This run uses the IHP SG13G2 PDK with a modified .lib file. The gates' delay, capacitance and power values were changed, so the results differ from those of the original IHP SG13G2. The other PDK files (.lef, .gds, wire RC) are unchanged.

--- src/rtl/hs_fifo.sv ---
// hs_fifo: parameterised ready/valid FIFO with a registered occupancy counter.
// Sits behind a skid buffer to absorb bursts while the consumer stalls.
// in_ready and out_valid come only from registered state, so neither side
// sees a combinational path from the other side's handshake.
// DEPTH must be a power of two >= 2 so the pointers wrap for free.
module hs_fifo #(
    parameter int WIDTH = 1,
    parameter int DEPTH = 4
) (
    input  logic                       clk_core,
    input  logic                       rst_core,
    input  logic                       flush_req,
    output logic                       stall,
    input  logic [WIDTH-1:0]           in,
    output logic                       in_ready,
    input  logic                       in_valid,
    output logic [WIDTH-1:0]           out,
    input  logic                       out_ready,
    output logic                       out_valid,
    output logic [$clog2(DEPTH+1)-1:0] count
);

    localparam int AW = $clog2(DEPTH);
    localparam int CW = $clog2(DEPTH + 1);
    localparam logic [CW-1:0] FULL_COUNT = CW'(DEPTH);

    logic [WIDTH-1:0] mem [DEPTH];
    logic [AW-1:0]    wr_ptr;
    logic [AW-1:0]    rd_ptr;
    logic             push;
    logic             pop;

    // Handshake: a word transfers on a rising clk_core edge exactly when
    // valid and ready are both high in that cycle; the sender holds its
    // payload and valid stable until that happens. During a flush cycle
    // both handshakes still show their usual values, but the flush wins
    // and any transfer in that cycle is cancelled.
    always_comb begin
        in_ready  = (count != FULL_COUNT);
        stall     = ~in_ready;
        out_valid = (count != '0);
        out       = mem[rd_ptr];
        push      = in_valid & in_ready;
        pop       = out_valid & out_ready;
    end

    // Payload storage; left unreset because out is only meaningful with out_valid.
    always_ff @(posedge clk_core) begin
        if (push && !flush_req) begin
            mem[wr_ptr] <= in;
        end
    end

    // Pointer and occupancy update; flush overrides any push/pop this cycle.
    always_ff @(posedge clk_core or posedge rst_core) begin
        if (rst_core) begin
            wr_ptr <= '0;
            rd_ptr <= '0;
            count  <= '0;
        end else if (flush_req) begin
            wr_ptr <= '0;
            rd_ptr <= '0;
            count  <= '0;
        end else begin
            if (push) begin
                wr_ptr <= wr_ptr + AW'(1);
            end
            if (pop) begin
                rd_ptr <= rd_ptr + AW'(1);
            end
            case ({push, pop})
                2'b10:   count <= count + CW'(1);
                2'b01:   count <= count - CW'(1);
                default: count <= count;
            endcase
        end
    end

endmodule

--- config.mk ---
export PLATFORM = ihp-sg13g2
export DESIGN_NAME = hs_fifo
export DESIGN_NICKNAME = d
export VERILOG_FILES = /design/src/rtl/hs_fifo.sv
export SDC_FILE = /design/constraint.sdc
export NUM_CORES = 1
export LEC_CHECK = 0
export ABC_AREA = 1
export BUFFER_PORTS_ARGS = -buffer_cell sg13g2_buf_1
export CAP_MARGIN = 20
export CORE_AREA = 20 20 83 86
export CTS_BUF_LIST = sg13g2_buf_4
export CTS_CLUSTER_SIZE = 6
export DETAILED_ROUTE_END_ITERATION = 6
export DIE_AREA = 0 0 103 106
export LIB_FILES = /design/modified/sg13g2_stdcell_typ_1p20V_25C.lib
export PLACE_DENSITY_LB_ADDON = 0.3
export SLEW_MARGIN = 30
export SYNTH_ARGS = -nofsm -noshare
export SYNTH_HDL_FRONTEND = slang
export SYNTH_SLANG_ARGS = --single-unit
--- constraint.sdc ---
create_clock -name clk_core -period 1.5 [get_ports clk_core]
set_input_delay 0.45 -clock clk_core [delete_from_list [all_inputs] [get_ports clk_core]]
set_output_delay 0.45 -clock clk_core [all_outputs]
set_load 0.03 [all_outputs]
--- ihp-sg13g2_excerpts/config.mk ---
# Excerpt of ihp-sg13g2/config.mk
# A value set with ?= is a default, which the design's own settings replace.
export DONT_USE_CELLS += \
sg13g2_lgcp_1 \
sg13g2_sighold \
sg13g2_slgcp_1 \
sg13g2_dfrbp_2
export MIN_ROUTING_LAYER    ?= Metal2
export MAX_ROUTING_LAYER    ?= Metal5
--- ihp-sg13g2_excerpts/tech.lef ---
# Excerpt of ihp-sg13g2/lef/sg13g2_tech.lef
LAYER Metal2
  TYPE ROUTING ;
  DIRECTION VERTICAL ;
  PITCH 0.48 ;
  WIDTH 0.20 ;
END Metal2
LAYER Metal3
  TYPE ROUTING ;
  DIRECTION HORIZONTAL ;
  PITCH 0.42 ;
  WIDTH 0.20 ;
END Metal3
LAYER Metal4
  TYPE ROUTING ;
  DIRECTION VERTICAL ;
  PITCH 0.48 ;
  WIDTH 0.20 ;
END Metal4
LAYER Metal5
  TYPE ROUTING ;
  DIRECTION HORIZONTAL ;
  PITCH 0.42 ;
  WIDTH 0.20 ;
END Metal5
# Excerpt of ihp-sg13g2/lef/sg13g2_stdcell.lef
SITE CoreSite
  CLASS CORE ;
  SIZE 0.48 BY 3.78 ;
END CoreSite
--- ihp-sg13g2_excerpts/setRC.tcl ---
# Excerpt of ihp-sg13g2/setRC.tcl
# Resistance in kohm and capacitance in pF, per um of wire. Final timing uses extracted values instead.
set_layer_rc -layer Metal2 -resistance 2.53519E-03 -capacitance 1.69121E-04
set_layer_rc -layer Metal3 -resistance 1.54329E-03 -capacitance 1.82832E-04
set_layer_rc -layer Metal4 -resistance 6.31424E-04 -capacitance 1.66454E-04
set_layer_rc -layer Metal5 -resistance 6.84051E-04 -capacitance 8.57431E-05
set_wire_rc -signal -resistance 2.07259E-03 -capacitance 1.73072E-04
set_wire_rc -clock -resistance 2.48603E-03 -capacitance 1.44812E-04
--- ihp-sg13g2_excerpts/modified/cells.lib ---
/* Modified .lib (not the original IHP SG13G2 values) */
/* An excerpt, not the whole library; the values are the modified ones that the flow read. It holds,
   for a selection of cell families, the type with the most instances after synthesis (run 1). Some
   cells of the worst setup path after layout (run 1) are included. Some of that path's arcs have
   their delay table, with only the index points near the path's slews and loads. The other tables
   are samples, cut to their first index points. Everything else is left out. */
/* /design/modified/sg13g2_stdcell_typ_1p20V_25C.lib (modified) */
library (sg13g2_stdcell_typ_1p20V_25C) {
  delay_model : table_lookup;
  capacitive_load_unit (1,pf);
  leakage_power_unit : "1pW";
  time_unit : "1ns";
  voltage_unit : "1V";
  nom_voltage : 1.2;
  power_lut_template (POWER_7x7ds1) {
    variable_1 : input_transition_time;
    variable_2 : total_output_net_capacitance;
  }
  lu_table_template (TIMING_DELAY_7x7ds1) {
    variable_1 : input_net_transition;
    variable_2 : total_output_net_capacitance;
  }
  power_lut_template (passive_POWER_7x1ds1) {
    variable_1 : input_transition_time;
  }
  cell (sg13g2_a21oi_1) {
    area : 9.072;
    cell_leakage_power : 152.254;
    pin (Y) {
      direction : "output";
      function : "!((A1*A2)+B1)";
      timing () {
        related_pin : "A1";
        timing_sense : negative_unate;
        timing_type : combinational;
        cell_rise (TIMING_DELAY_7x7ds1) {
          index_1 ("0.0186, 0.0966");
          index_2 ("0.001, 0.0234, 0.039");
          values ( \
            "0.0436265, 0.166194, 0.249924", \
            "0.0675625, 0.196381, 0.280506" \
          );
        }
      }
    }
    pin (A1) {
      direction : "input";
      capacitance : 0.00325503;
    }
    pin (A2) {
      direction : "input";
      capacitance : 0.00329345;
    }
    pin (B1) {
      direction : "input";
      capacitance : 0.00310855;
    }
  }
  cell (sg13g2_and3_1) {
    area : 12.7008;
    cell_leakage_power : 222.926;
    pin (X) {
      direction : "output";
      function : "(A*B*C)";
      timing () {
        related_pin : "A";
        timing_sense : positive_unate;
        timing_type : combinational;
        cell_rise (TIMING_DELAY_7x7ds1) {
          index_1 ("0.0186, 0.0966");
          index_2 ("0.001, 0.0234, 0.039");
          values ( \
            "0.0710213, 0.130751, 0.165482", \
            "0.096143, 0.156276, 0.191235" \
          );
        }
      }
    }
    pin (A) {
      direction : "input";
      capacitance : 0.00243429;
    }
    pin (B) {
      direction : "input";
      capacitance : 0.00241383;
    }
    pin (C) {
      direction : "input";
      capacitance : 0.00242158;
    }
  }
  cell (sg13g2_buf_2) {
    area : 9.072;
    pin (X) {
      direction : "output";
      function : "A";
      timing () {
        related_pin : "A";
        timing_sense : positive_unate;
        timing_type : combinational;
        cell_rise (TIMING_DELAY_7x7ds1) {
          index_1 ("0.0186, 0.0966, 0.174");
          index_2 ("0.001, 0.0468");
          values ( \
            "0.0784956, 0.176683", \
            "0.130912, 0.230612", \
            "0.164826, 0.266601" \
          );
        }
      }
    }
    pin (A) {
      direction : "input";
      capacitance : 0.00206922;
    }
  }
  cell (sg13g2_dfrbpq_1) {
    area : 48.9888;
    cell_leakage_power : 689.197;
    pin (Q) {
      direction : "output";
      function : "IQ";
      timing () {
        related_pin : "CLK";
        timing_sense : non_unate;
        timing_type : rising_edge;
        cell_fall (TIMING_DELAY_7x7ds1) {
          index_1 ("0.0186, 0.0966, 0.174");
          index_2 ("0.001, 0.0234");
          values ( \
            "0.188228, 0.255124", \
            "0.234111, 0.301161", \
            "0.264956, 0.331971" \
          );
        }
      }
    }
    pin (CLK) {
      direction : "input";
      capacitance : 0.00254811;
      internal_power () {
        rise_power (passive_POWER_7x1ds1) {
          index_1 ("0.0186, 0.0966");
          values ( \
            "0.00784323, 0.00756895" \
          );
        }
      }
    }
    pin (D) {
      direction : "input";
      capacitance : 0.00130605;
    }
    pin (RESET_B) {
      direction : "input";
      capacitance : 0.00467973;
    }
    ff (IQ,IQN) {
      clear : "RESET_B'";
      clocked_on : "CLK";
      next_state : "D";
    }
  }
  cell (sg13g2_inv_1) {
    area : 5.4432;
    cell_leakage_power : 94.5048;
    pin (Y) {
      direction : "output";
      function : "!(A)";
      timing () {
        related_pin : "A";
        timing_sense : negative_unate;
        timing_type : combinational;
        cell_rise (TIMING_DELAY_7x7ds1) {
          index_1 ("0.0186, 0.0966");
          index_2 ("0.001, 0.0234");
          values ( \
            "0.0292019, 0.120554", \
            "0.0565634, 0.180878" \
          );
        }
      }
      internal_power () {
        related_pin : "A";
        rise_power (POWER_7x7ds1) {
          index_1 ("0.0186, 0.0966");
          index_2 ("0.001, 0.0234");
          values ( \
            "0.00103249, 0.00132772", \
            "0.00103219, 0.00116338" \
          );
        }
      }
    }
    pin (A) {
      direction : "input";
      capacitance : 0.00209324;
    }
  }
  cell (sg13g2_nand2_1) {
    area : 7.2576;
    cell_leakage_power : 78.8082;
    pin (Y) {
      direction : "output";
      function : "!(A*B)";
      internal_power () {
        related_pin : "B";
        rise_power (POWER_7x7ds1) {
          index_1 ("0.0186, 0.0966");
          index_2 ("0.001, 0.0234, 0.039");
          values ( \
            "0.00180306, 0.00193944, 0.00191662", \
            "0.00166205, 0.00181361, 0.00181841" \
          );
        }
      }
    }
    pin (A) {
      direction : "input";
      capacitance : 0.00251076;
    }
    pin (B) {
      direction : "input";
      capacitance : 0.00259096;
    }
  }
  cell (sg13g2_nand2_2) {
    area : 10.8864;
    pin (Y) {
      direction : "output";
      function : "!(A*B)";
      timing () {
        related_pin : "A";
        timing_sense : negative_unate;
        timing_type : combinational;
        cell_fall (TIMING_DELAY_7x7ds1) {
          index_1 ("0.0966, 0.174");
          index_2 ("0.001, 0.0468");
          values ( \
            "0.0467176, 0.16309", \
            "0.058041, 0.197609" \
          );
        }
      }
    }
    pin (A) {
      direction : "input";
      capacitance : 0.00486471;
    }
    pin (B) {
      direction : "input";
      capacitance : 0.00497042;
    }
  }
  cell (sg13g2_nor2_1) {
    area : 7.2576;
    cell_leakage_power : 106.142;
    pin (Y) {
      direction : "output";
      function : "!(A+B)";
    }
    pin (A) {
      direction : "input";
      capacitance : 0.00270621;
    }
    pin (B) {
      direction : "input";
      capacitance : 0.00259796;
    }
  }
  cell (sg13g2_nor2_2) {
    area : 10.8864;
    pin (Y) {
      direction : "output";
      function : "!(A+B)";
      timing () {
        related_pin : "A";
        timing_sense : negative_unate;
        timing_type : combinational;
        cell_rise (TIMING_DELAY_7x7ds1) {
          index_1 ("0.0186, 0.0966");
          index_2 ("0.001, 0.0234");
          values ( \
            "0.0571222, 0.153994", \
            "0.0909557, 0.198502" \
          );
        }
      }
    }
    pin (A) {
      direction : "input";
      capacitance : 0.00516495;
    }
    pin (B) {
      direction : "input";
      capacitance : 0.00498784;
    }
  }
  cell (sg13g2_or2_1) {
    area : 9.072;
    cell_leakage_power : 236.684;
    pin (X) {
      direction : "output";
      function : "(A+B)";
      timing () {
        related_pin : "A";
        timing_sense : positive_unate;
        timing_type : combinational;
        cell_rise (TIMING_DELAY_7x7ds1) {
          index_1 ("0.0186, 0.0966");
          index_2 ("0.001, 0.0234");
          values ( \
            "0.0839864, 0.182288", \
            "0.13936, 0.238442" \
          );
        }
      }
    }
    pin (A) {
      direction : "input";
      capacitance : 0.00246875;
    }
    pin (B) {
      direction : "input";
      capacitance : 0.00229712;
    }
  }
  cell (sg13g2_tiehi) {
    area : 7.2576;
    cell_leakage_power : 59.8081;
    pin (L_HI) {
      direction : "output";
      function : "1";
    }
  }
  cell (sg13g2_xnor2_1) {
    area : 14.5152;
    cell_leakage_power : 286.307;
    pin (Y) {
      direction : "output";
      function : "!(A^B)";
      timing () {
        related_pin : "A";
        timing_sense : non_unate;
        timing_type : combinational;
        cell_rise (TIMING_DELAY_7x7ds1) {
          index_1 ("0.0186, 0.0966, 0.174");
          index_2 ("0.001, 0.0234, 0.039");
          values ( \
            "0.0533082, 0.182687, 0.27082", \
            "0.080299, 0.214211, 0.302701", \
            "0.0970663, 0.24144, 0.330694" \
          );
        }
      }
    }
    pin (A) {
      direction : "input";
      capacitance : 0.00556557;
    }
    pin (B) {
      direction : "input";
      capacitance : 0.00503743;
    }
  }
}
The following results are with the modified .lib, not the original.
Use of the excerpt's cells after synthesis (run 1)
{"lib_cell": "nand2_1", "n": 17, "area_um2": 123.4}
{"lib_cell": "dfrbpq_1", "n": 11, "area_um2": 538.9}
{"lib_cell": "inv_1", "n": 9, "area_um2": 49.0}
{"lib_cell": "a21oi_1", "n": 4, "area_um2": 36.3}
{"lib_cell": "nor2_1", "n": 4, "area_um2": 29.0}
{"lib_cell": "nand2_2", "n": 3, "area_um2": 32.7}
{"lib_cell": "nor2_2", "n": 2, "area_um2": 21.8}
{"lib_cell": "xnor2_1", "n": 1, "area_um2": 14.5}
{"lib_cell": "and3_1", "n": 1, "area_um2": 12.7}
{"lib_cell": "or2_1", "n": 1, "area_um2": 9.1}
{"lib_cell": "tiehi", "n": 1, "area_um2": 7.3}
{"lib_cell": "other types (7)", "n": 26, "area_um2": 237.6}
{"lib_cell": "total", "n": 80, "area_um2": 1112.2}

Cell delays on the worst setup path of the routed design (run 1)
Extracted parasitics: loads include the wires, and delays are computed at the effective capacitance, not at the whole load.
{"block": "layout_path_start", "path_kind": "reg-to-output", "launch_clk_at_ns": 0.2368}
{"lib_cell": "dfrbpq_1", "arc": "CLK -> Q", "edge_in_out": "rise -> fall", "wire_delay_in_ns": 0.0000, "input_slew_ns": 0.0572, "fanout": 4, "load_pF": 0.0170, "arc_delay_ns": 0.2587, "out_arrival_ns": 0.4956}
{"lib_cell": "nor2_2", "arc": "A -> Y", "edge_in_out": "fall -> rise", "wire_delay_in_ns": 0.0002, "input_slew_ns": 0.0734, "fanout": 3, "load_pF": 0.0162, "arc_delay_ns": 0.1515, "out_arrival_ns": 0.6473}
{"lib_cell": "nand2_2", "arc": "A -> Y", "edge_in_out": "rise -> fall", "wire_delay_in_ns": 0.0002, "input_slew_ns": 0.1276, "fanout": 3, "load_pF": 0.0110, "arc_delay_ns": 0.0786, "out_arrival_ns": 0.7261}
{"lib_cell": "inv_1", "arc": "A -> Y", "edge_in_out": "fall -> rise", "wire_delay_in_ns": 0.0000, "input_slew_ns": 0.0578, "fanout": 1, "load_pF": 0.0024, "arc_delay_ns": 0.0498, "out_arrival_ns": 0.7759}
{"lib_cell": "buf_2", "arc": "A -> X", "edge_in_out": "rise -> rise", "wire_delay_in_ns": 0.0000, "input_slew_ns": 0.0369, "fanout": 1, "load_pF": 0.0334, "arc_delay_ns": 0.1602, "out_arrival_ns": 0.9362}
{"block": "layout_path_end", "t_arrival_ns": 0.9367, "required_ns": 1.0500, "setup_slack_ns": 0.1133}

The following results are with the modified .lib, not the original.
==> results of run 1 <==
## sequential cells by signal (all words and copies together) (netlist names)
signal,count
count,3
wr_ptr,2
rd_ptr,2
mem,4
## metrics by stage
stage / worst slack, ns / utilization, % / total power [mW] / hold slack, ns / instance area [µm²]
floorplan: 0.216 / - / 0.548 / 0.308 / 1130
global placement: 0.326 / 32.4 / 0.608 / 0.330 / 1220
detailed placement: 0.295 / 32.4 / 0.611 / 0.328 / 1220
CTS: 0.0405 / 33.9 / 0.749 / 0.349 / 1280
global route: 0.00752 / 34.0 / 0.794 / 0.369 / 1280
finish: 0.113 / 34.0 / 0.740 / 0.347 / 1280
## cells in the mapped netlist, drive strengths merged
library cell   n  area share, %
nand2         20             14
inv           12            6.4
dfrbpq        11             48
nand3         11            9.0
nand2b         7            5.7
nor2           6            4.6
a21oi          4            3.3
nor3           2            1.6
a21o           1            1.1
a22oi          1           0.98
and3           1            1.1
nand4          1           0.98
or2            1           0.82
tiehi          1           0.65
xnor2          1            1.3
## metal layers
layer | GRT usage [%] | share of wire [%]
Metal2 | 7.40 | 62
Metal3 | 3.29 | 37
Metal4 | 0 | 0.74
Metal5 | 0 | 0
## final cells by class
class	count	area, µm²
Inverter	12	70.8
Clock buffer	4	58.1
Tie cell	4	29.0
Sequential cell	11	539
Multi-Input combinational cell	56	495
Timing Repair Buffer	12	90.7
Fill cell	265	2490
## what timing repair did
action,4_1_cts,5_1_grt
endpoints found under the setup margin,0,2
hold buffers,0,0
resized for setup,0,2
## cell families after synthesis
kind of cell / Yosys count / synth area share (%)
compound gates: 6 / 5.38
xor+xnor: 1 / 1.31
simple gates: 49 / 37.8
flops: 11 / 48.5
other cells: 1 / 0.653
buf+inv: 12 / 6.36
## worst min-delay path, stage by stage (launching register included)
cell	delay, ns
sg13g2_dfrbpq_1	0.23
sg13g2_nand2_1	0.04
sg13g2_nand2_1	0.04
## power breakdown
| part | internal [mW] | switching [mW] | total, mW |
|---|---|---|---|
| Clock | 0.0786 | 0.0579 | 0.137 |
| Sequential | 0.347 | 0.0321 | 0.379 |
| Combinational | 0.0762 | 0.148 | 0.224 |
## worst max path at each step
stage / end / slack [ns] / cells after the start
after floorplan: stall / 0.22 / 3
after global placement: count[0] / 0.33 / 5
after detailed placement: mem[2] / 0.29 / 6
after CTS: stall / 0.04 / 4
after global routing: stall / 0.008 / 4
final: stall / 0.11 / 4
==> results by stage, run 1 <==
Run status:
- The run finished with clean final reports.

Clock tree:
- The maximum number of buffers from clock root to sink is 2.
- The level count of the clock H-tree is 1.
- The number of clock sinks seen by CTS is 11.
- The TritonCTS buffer count is 3.
- Clock latency on the worst-skew pair, taken at its later pin, is 0.24 ns.
- The number of post-CTS setup repair buffers is 0.
- The tree is rooted in a sg13g2_buf_4.
- After clock tree synthesis, the clock-pin slew on the worst setup and hold paths is 0.06 ns.
- The clock tree from TritonCTS is built.

Floorplan:
- The placeable core region is 3770 µm².
- After floorplanning, the core was divided into 16 placement rows.
- The number of tap instances is 0.
- The height of the die is 106 µm.
- The horizontal extent of the die is 103 µm.
- In this run the count of I/O pins placed on the die edge is 13.
- The initial utilization of the core area, before any placement, comes to 29.5%.
- The area of the die is 10900 µm².

STA:
- The share of the clock period used by the worst path after layout is 92.4%.
- Setup violations remaining at the end of the flow were counted as 0.
- On the final layout, the worst clock skew is 0.000571 ns.
- The headroom to the max-slew limit is 89.7%.
- The sum of negative setup slack is 0 ns.
- The final-report hold violation count is 0.
- Setup repair after global routing left no endpoint under its margin.
- The number of max-fanout violations in the final report came to 0.
- For the pin with the worst max-slew slack, the measured transition is 0.257 ns.
- Static timing analysis puts the maximum clock frequency at 721 MHz.
- Counting I/O delays and the setup requirement, the final critical path takes 1.39 ns.
- The final count of pins violating max slew is 0.

Finish:
- At the end of the flow, the number of nets in the layout was 106.
- The post-route netlist has 14.1% of its cells at a drive strength greater than 1.
- The repair_antennas step left the layout with diodes totalling 0.
- Compared with the post-synthesis result, the final layout area differs by 15.3%.
- In the layout the commonest cells are sg13g2_nand2_1 (17), sg13g2_nand3_1 (11), sg13g2_dfrbpq_1 (11).
- The most common library cell in the layout ignoring fill and taps is sg13g2_nand2_1.
- The final cell count without fillers is 99.

Setup path:
- The data arrival time of the worst path is 0.94 ns.
- The flop-to-flop setup slack is 0.43 ns.
- The largest fanout of any net on the critical path is 4.
- In this design, the stage delay of the slowest critical-path cell is 0.26 ns.
- For the worst setup path, the data required time is 1.05 ns.
- Counting cells, the worst reg-to-reg path comes to 7.
- The slowest stage of the critical path is the sg13g2_dfrbpq_1 cell.
- The kind of critical path is flip-flop to output port.
- The critical path goes through nor2_2 -> nand2_2 -> inv_1 -> buf_2.
- The worst flop-to-flop path endpoint is mem[2].
- The critical path starts at count[1].
- The number of buffer and inverter stages on the critical path is 2.
- Among cell families on the critical path, the largest total delay comes from flip-flops.
- The worst setup path is captured at an output port.
- In this run the critical register-to-register path is launched from count[1].
- The kind of start point of the critical path is a flip-flop.

Min path:
- The instance count along the most critical hold path is 2.
- The worst hold path terminates at mem[0].
- The launch instance of the worst min-delay path is mem[0].
- The path class of the tightest hold or removal check is flip-flop to flip-flop.

Global routing:
- The via count of the first global-routing pass is 512.
- The initial antenna violation count is 0.
- The remaining global-route overflow is 0.
- Entering global routing, the biggest net connects 8 pins.
- The first-pass GRT wire length is 2970 µm.
- Global routing used 2.51% of the available tracks across all layers.

Drt:
- The wire length the detailed router placed on Metal2 is 1090 µm.
- The number of violations reported at the end of detailed-routing iteration 0 is 40.
- The remaining antenna violation count is 0.
- Before antenna repair, the detailed router went through 3 iterations.
- The number of vias per cell is 5.30.
- After detailed routing, the number of remaining DRC violations is 0.
- Dividing the detail-routed wire length by the instance count gives 17.8 µm.
- The total Metal3 wirelength after detailed routing is 660 µm.
- For this block, the routed nets add up to 1760 µm of wire.
- The detailed-route via count is 525.
- The wire length on Metal4 is 13 µm.

Placed design:
- Once detailed placement completed, the half-perimeter wirelength came to 1520 µm.
- The count of buffers inserted at the top-level ports is 12.
- The weighted congestion reported at the end of routability-driven placement is 0.468.
- The number of placed instances, taps included, is 95.

Pwr:
- Summed over all cells, the static leakage comes to 165 nW.
- Dividing total power by cell area gives a power density of 577 nW/µm².
- IR analysis of the VDD net gives a maximum drop of 6740 µV.

Logic synthesis:
- The synthesized netlist occupies a cell area of 1110 µm².
- In this run, distinct cell masters in the synthesized netlist total 18.
- The synthesized design contains 11 register bits.
- After synthesis, flip-flops and latches occupy 48.5% of the total area.
- For this run, the number of Yosys warnings is 1.
- The post-synthesis instance total is 80.
- Each instance of the synthesized netlist takes up on average 13.9 µm².

Flow run:
- The count of max-cap constraint violations is 0.
Note: power is estimated with default switching activity, not from simulation.
==> run 2, diff against run 1 <==
--- a/config.mk
+++ b/config.mk
@@ -8,11 +8,11 @@
 export ABC_AREA = 1
 export BUFFER_PORTS_ARGS = -buffer_cell sg13g2_buf_1
 export CAP_MARGIN = 20
-export CORE_AREA = 20 20 83 86
+export CORE_AREA = 18 18 81 84
 export CTS_BUF_LIST = sg13g2_buf_4
 export CTS_CLUSTER_SIZE = 6
 export DETAILED_ROUTE_END_ITERATION = 6
-export DIE_AREA = 0 0 103 106
+export DIE_AREA = 0 0 99 102
 export LIB_FILES = /design/modified/sg13g2_stdcell_typ_1p20V_25C.lib
 export PLACE_DENSITY_LB_ADDON = 0.3
 export SLEW_MARGIN = 30
The following results are with the modified .lib, not the original.
==> run 2 against run 1 <==
Effect of this change: via count decreased by 2.5%; largest cell class unchanged; power increased by 0.62%; largest power group unchanged; hold slack got worse by 0.0043 ns; clock-buffer cell count stayed put; sequential share of layout area is the same; critical endpoint is now out_valid; highest routed layer unchanged; cell area is the same; first-iteration DRC count shrank 68%.
==> results by stage, run 2 (same netlist as run 1, synthesis figures left out) <==
Run status:
- The flow ran to the end, and the final reports show no timing, DRC or antenna violations.

Drt:
- For this block, wires on Metal2 add up to 1130 µm.
- The number of violations reported at the end of detailed-routing iteration 0 is 13.
- The detailed-route DRC error count is 0.
- The final route contains 512 vias.
- Routed signal wires occupy layers up through Metal4.
- The final layout contains routed wiring with a total length of 1790 µm.
- The first detailed-routing pass took 4 iterations.
- Dividing the detail-routed wire length by the instance count gives 18.1 µm.
- The remaining antenna violation count is 0.
- Detailed routing placed a total of 645 µm of wire on Metal3.
- The number of vias per cell is 5.17.
- The wire length on Metal4 is 17 µm.

Finish:
- In the final layout, the registers with the most flip-flops are mem: 4 flops, count: 3 flops.
- The number of antenna diodes in the final layout is 0.
- The register ranked first by flip-flop count is mem.
- The number of filler cells placed in the layout is 285.
- The flip-flop count of the largest register after layout is 4.
- The utilization of the core after routing is 32.0%.
- The total number of nets in the final design is 106.
- Leaving out fill and tap cells, the most frequent cells in the layout are sg13g2_nand2_1 (17), sg13g2_nand3_1 (11), sg13g2_dfrbpq_1 (11).
- The share of cells above drive strength 1 is 14.1%.
- The area added between synthesis and finish is 15.3%.
- The most common library cell in the layout ignoring fill and taps is sg13g2_nand2_1.

Pwr:
- The total power density per cell area is 580 nW/µm².
- The leakage dissipation is 181 nW.
- VDD sags by at most 2740 µV.

Floorplan:
- The flow inserted 0 tap cells.
- The die covers 10100 µm².
- The region available for standard cell placement spans 4010 µm².
- The initial core utilization is 27.7%.
- The height of the die is 102 µm.
- The number of I/O pins is 13.
- The horizontal extent of the die is 99 µm.
- In this run the core area contains 17 standard-cell rows.

STA:
- The number of max-fanout violations in the final report is 0.
- The worst path needs 1.39 ns of the cycle, external delays included.
- The final count of pins violating max slew came to 0.
- Headroom to the max-slew limit came out at 89.3%.
- After layout, the worst setup slack is 0.106 ns.
- Setup repair after global routing left no endpoint under its margin.
- Based on the critical path, the design can be clocked at up to 717 MHz.
- Between clock sinks in the finished design, the worst skew comes to 0.00190 ns.
- The final-report hold violation count was 0.
- Of the available clock period, the critical path in the final layout requires 92.9%.
- Adding up every negative setup slack in the final design gives 0 ns.
- Setup violations remaining at the end of the flow were counted as 0.
- The transition time of the tightest slew-check pin is 0.268 ns.

Placed design:
- The post-place setup slack is 0.301 ns.
- The weighted congestion reported at the end of routability-driven placement is 0.448.
- The count of buffers inserted at the top-level ports is 12.
- Detailed placement finished with a half-perimeter wire length of 1550 µm.

Clock tree:
- The level count of the clock H-tree is 1.
- The number of post-CTS setup repair buffers is 0.
- Buffers inserted to repair hold after CTS numbered 0.
- The maximum number of buffers from clock root to sink is 2.
- The buffer cell driving the clock tree root is sg13g2_buf_4.
- Once the clock tree was built, the resizer swapped 0 gates to a different size.
- At the later pin of the worst-skew pair, clock insertion delay measures 0.24 ns.
- The number of clock buffers added by TritonCTS is 3.
- The clock tree from TritonCTS is built.
- The number of clock sinks seen by CTS is 11.
- Clock-pin slew was measured on the worst setup and hold paths at 0.06 ns.

Global routing:
- The initial antenna violation count came to 0.
- The remaining global-route overflow is 0.
- In the global route stage, overall resource usage came out at 2.76%.
- The first global-routing pass estimated 3110 µm of wire.
- The maximum number of pins on one net before global-route repair is 8.
- The via count of the first global-routing pass is 514.

Setup path:
- The cell depth of the worst flop-to-flop path is 7.
- The source of the worst register-to-register timing path is count[1].
- The flop-to-flop setup slack is 0.44 ns.
- Data arrives at the worst endpoint at 0.94 ns.
- The worst setup path is captured at an output port.
- The worst setup path is of the flip-flop to output port kind.
- Of all nets on the critical path, the largest fanout is 6.
- The kind of start point of the critical path is a flip-flop.
- The worst flop-to-flop path endpoint is mem[2].
- For the worst setup path, the data required time is 1.05 ns.

Min path:
- Counting instances, the worst hold path has a depth of 2.
- The sink of the worst hold path is mem[0].
- The startpoint identified for the worst hold timing path is mem[0].
- The path type of the worst min-delay path is flip-flop to flip-flop.

Flow run:
- Max-cap violations in this run came to 0.
run 2: cell counts in the layout (fill, tap and decap cells not counted):
No cell type changed its count.
run 2: report_power, final:
part	switching (mW)	total, mW	internal, mW
registers	0.0349	0.382	0.347
clock network	0.0604	0.139	0.0786
logic	0.148	0.224	0.0761
total	0.243	0.745	0.501
run 2: final cells by class:
class,instances,area [µm²],area share [%]
multi-input cells,56,495,38.6
flip-flops and latches,11,539,42.0
inverters,12,70.8,5.52
repair buffers,12,90.7,7.07
clock buffers,4,58.1,4.53
tie cells,4,29.0,2.26
run 2: how the worst max path moves through the flow:
stage | startpoint | endpoint | slack, ns
after floorplan | count[1] | stall | 0.22
after global placement | flush_req | mem[2] | 0.32
after global routing | rd_ptr[0] | out | 0.001
after detailed placement | flush_req | mem[2] | 0.30
after CTS | count[1] | stall | 0.04
final | count[2] | out_valid | 0.11
run 2: metal layers:
layer	global-route usage (%)	vias up
Metal1	-	298
Metal2	8.13	209
Metal3	3.42	5
Metal4	0	0
Metal5	0	-
run 2: through the flow:
step	power [mW]	area, µm²	instances	hold slack, ns
2_1_floorplan	0.548	1130	83	0.308
3_3_place_gp	0.608	1220	95	0.325
3_5_place_dp	0.613	1220	95	0.325
4_1_cts	0.753	1280	99	0.349
5_1_grt	0.801	1280	99	0.364
6_report	0.745	1280	99	0.342
run 2: worst max-delay path, cell delays in order (launching register included):
cell	delay (ns)
sg13g2_dfrbpq_1	0.28
sg13g2_inv_1	0.09
sg13g2_nand3_1	0.11
sg13g2_buf_1	0.23
==> run 3, diff against run 2 <==
--- a/config.mk
+++ b/config.mk
@@ -14,7 +14,8 @@
 export DETAILED_ROUTE_END_ITERATION = 6
 export DIE_AREA = 0 0 99 102
 export LIB_FILES = /design/modified/sg13g2_stdcell_typ_1p20V_25C.lib
-export PLACE_DENSITY_LB_ADDON = 0.3
+export PLACE_DENSITY = 0.51
+export RECOVER_POWER = 50
 export SLEW_MARGIN = 30
 export SYNTH_ARGS = -nofsm -noshare
 export SYNTH_HDL_FRONTEND = slang
The following results are with the modified .lib, not the original.
==> run 3 against run 2 <==
Effect of this change: worst setup slack improved by 0.0098 ns; sequential power barely moved; cell count unchanged; largest cell class unchanged; via count fell by 1.8%; non-clock buffer count unchanged.
==> results by stage, run 3 (same netlist as run 1, synthesis figures left out) <==
Floorplan:
- The floorplan has 17 rows.
- 13 I/O pins were placed.
- The area of the die is 10100 µm².
- The die is 102 µm tall.
- The number of tap instances is 0.
- The initial core utilization is 27.7%.
- The core region is 4010 µm².
- From left edge to right edge, the die measures 99 µm.

Finish:
- In the final layout, the registers with the most flip-flops are mem: 4 flops, count: 3 flops.
- For this run, the post-layout net count is 106.
- Counting the fill cells in the layout gives 283.
- The share of cells above drive strength 1 is 11.1%.
- Counting flops per register, the top entry is mem.
- In the final layout, flip-flops and latches occupy 539 µm².
- The register with the most flip-flops in the layout has 4 of them.
- The number of antenna diodes in the final layout is 0.
- In the layout the commonest cells are sg13g2_nand2_1 (18), sg13g2_nand3_1 (11), sg13g2_dfrbpq_1 (11).
- The most common library cell in the layout ignoring fill and taps is sg13g2_nand2_1.
- The area added between synthesis and finish is 14.5%.
- The area of the multi-input gates is 488 µm².

STA:
- Clock skew on the completed layout was measured at 0.0000832 ns.
- For the finished layout, the period the worst path requires is 1.38 ns.
- The share of the clock period used by the worst path after layout is 92.3%.
- The worst hold-check slack is 0.347 ns.
- The transition time of the tightest slew-check pin is 0.258 ns.
- The final count of pins violating max slew came to 0.
- In the final timing run, aggregate negative setup slack is 0 ns.
- The final-report hold violation count is 0.
- The number of max-fanout violations in the final report was 0.
- The maximum clock frequency is 723 MHz.
- The number of failing setup endpoints in the final timing report is 0.
- Setup repair after global routing left no endpoint under its margin.
- The worst pin sits at a relative slew slack of 89.7%.

Setup path:
- The kind of critical path is flip-flop to output port.
- The kind of start point of the critical path is a flip-flop.
- The signal on the critical path passes through inv_1 -> nand3_1 -> buf_1.
- The capturing element type of the critical path is an output port.
- The largest fanout of any net on the critical path is 6.
- The cell with the biggest individual delay on the critical path is sg13g2_dfrbpq_1.
- STA puts the critical path data required time at 1.05 ns.
- For this run, the slowest stage of the critical path takes 0.28 ns.
- The data arrival time of the worst path is 0.93 ns.

Clock tree:
- Buffers inserted during clock tree synthesis total 3.
- The later pin in the worst-skew pair is clocked with a latency of 0.24 ns.
- The level count of the clock H-tree is 1.
- The buffer cell driving the clock tree root is sg13g2_buf_4.
- The clock drives 11 sinks.
- The clock tree from TritonCTS is built.
- After clock tree synthesis, the clock-pin slew on the worst setup and hold paths is 0.06 ns.
- The maximum number of buffers from clock root to sink is 2.
- The hold buffer count at cts is 0.
- The number of setup buffers added after CTS is 0.

Drt:
- After the first detailed-routing iteration, the DRC count stood at 19.
- The remaining antenna violation count is 0.
- The mean routed wirelength per cell is 18.0 µm.
- The first TritonRoute pass finished after 3 iterations.
- The detailed-route DRC error count is 0.
- The detailed-route via count is 503.
- The final wirelength is 1780 µm.
- The number of vias per cell is 5.08.

Global routing:
- The initial antenna violation count came to 0.
- The first global-routing pass estimated 3020 µm of wire.
- The maximum number of pins on one net before global-route repair is 8.
- The overall global routing resource usage is 2.73%.
- The total overflow left after global routing is 0.
- The via count of the first global-routing pass is 506.

Flow run:
- The tool flagged a number of max-cap violations equal to 0.

Run status:
- The flow ran to the end, and the final reports show no timing, DRC or antenna violations.

Pwr:
- The analysis attributes to cell leakage a power of 181 nW.
- IR analysis of the VDD net gives a maximum drop of 6540 µV.
- The total power density per cell area is 580 nW/µm².

Min path:
- The path type of the worst min-delay path is flip-flop to flip-flop.

Placed design:
- The weighted congestion reported at the end of routability-driven placement is 0.451.
- Port buffering added 12 buffers.
- The detailed-placement wirelength estimate is 1500 µm.
[run 3: cell count changes in the layout (fill, tap and decap cells not counted)]
cell	change
sg13g2_inv_2	-1
sg13g2_nand2_1	+1
sg13g2_nor2_1	+1
sg13g2_nand2_2	-1
sg13g2_inv_1	+1
sg13g2_nor2_2	-1
[run 3: through the flow]
| stage | instance area (µm²) | cells | worst slack, ns | utilization [%] | total power [mW] |
|---|---|---|---|---|---|
| after floorplan | 1130 | 83 | 0.216 | - | 0.548 |
| after global placement | 1220 | 95 | 0.316 | 30.5 | 0.608 |
| after detailed placement | 1220 | 95 | 0.298 | 30.5 | 0.610 |
| after CTS | 1280 | 99 | 0.0502 | 31.9 | 0.752 |
| after global routing | 1270 | 99 | 0.0124 | 31.8 | 0.793 |
| final | 1270 | 99 | 0.116 | 31.8 | 0.739 |
[run 3: repair_timing]
action | 4_1_cts | 5_1_grt
setup endpoints to repair | 0 | 2
endpoints found under the hold margin | 0 | 0
gates resized for setup | 0 | 2
[run 3: final timing paths]
path,from,end,slack [ns],cells past startpoint
min reg2reg,mem[1],mem[1],0.35,2
min,mem[1],mem[1],0.35,2
max reg2reg,count[1],mem[2],0.37,7
min in group asynchronous,rst_core,count[1],0.69,2
max,count[2],out_valid,0.12,3
max in group asynchronous,rst_core,rd_ptr[0],0.79,2
[run 3: area by class of cell]
type                            instances  share of cell area [%]
Clock buffer                            4                    4.56
Inverter                               12                    5.41
Multi-Input combinational cell         56                    38.3
Sequential cell                        11                    42.3
Tie cell                                4                    2.28
Timing Repair Buffer                   12                    7.12
[run 3: layer usage]
metal   GRT usage, %  wire length, µm
Metal2          7.76             1120
Metal3          3.60              668
Metal4             0                0
Metal5             0                0
[run 3: power by group]
part           total (mW)  internal, mW  switching [mW]
registers           0.380         0.347          0.0331
logic               0.220        0.0749           0.145
clock network       0.139        0.0786          0.0603
total               0.739         0.500           0.238
[run 3: critical path, delay by kind of cell, from the launching register on]
family / cells / cell delay [ns]
buffers and inverters: 2 / 0.31
AND/OR/NAND/NOR: 1 / 0.10
flip-flops: 1 / 0.28
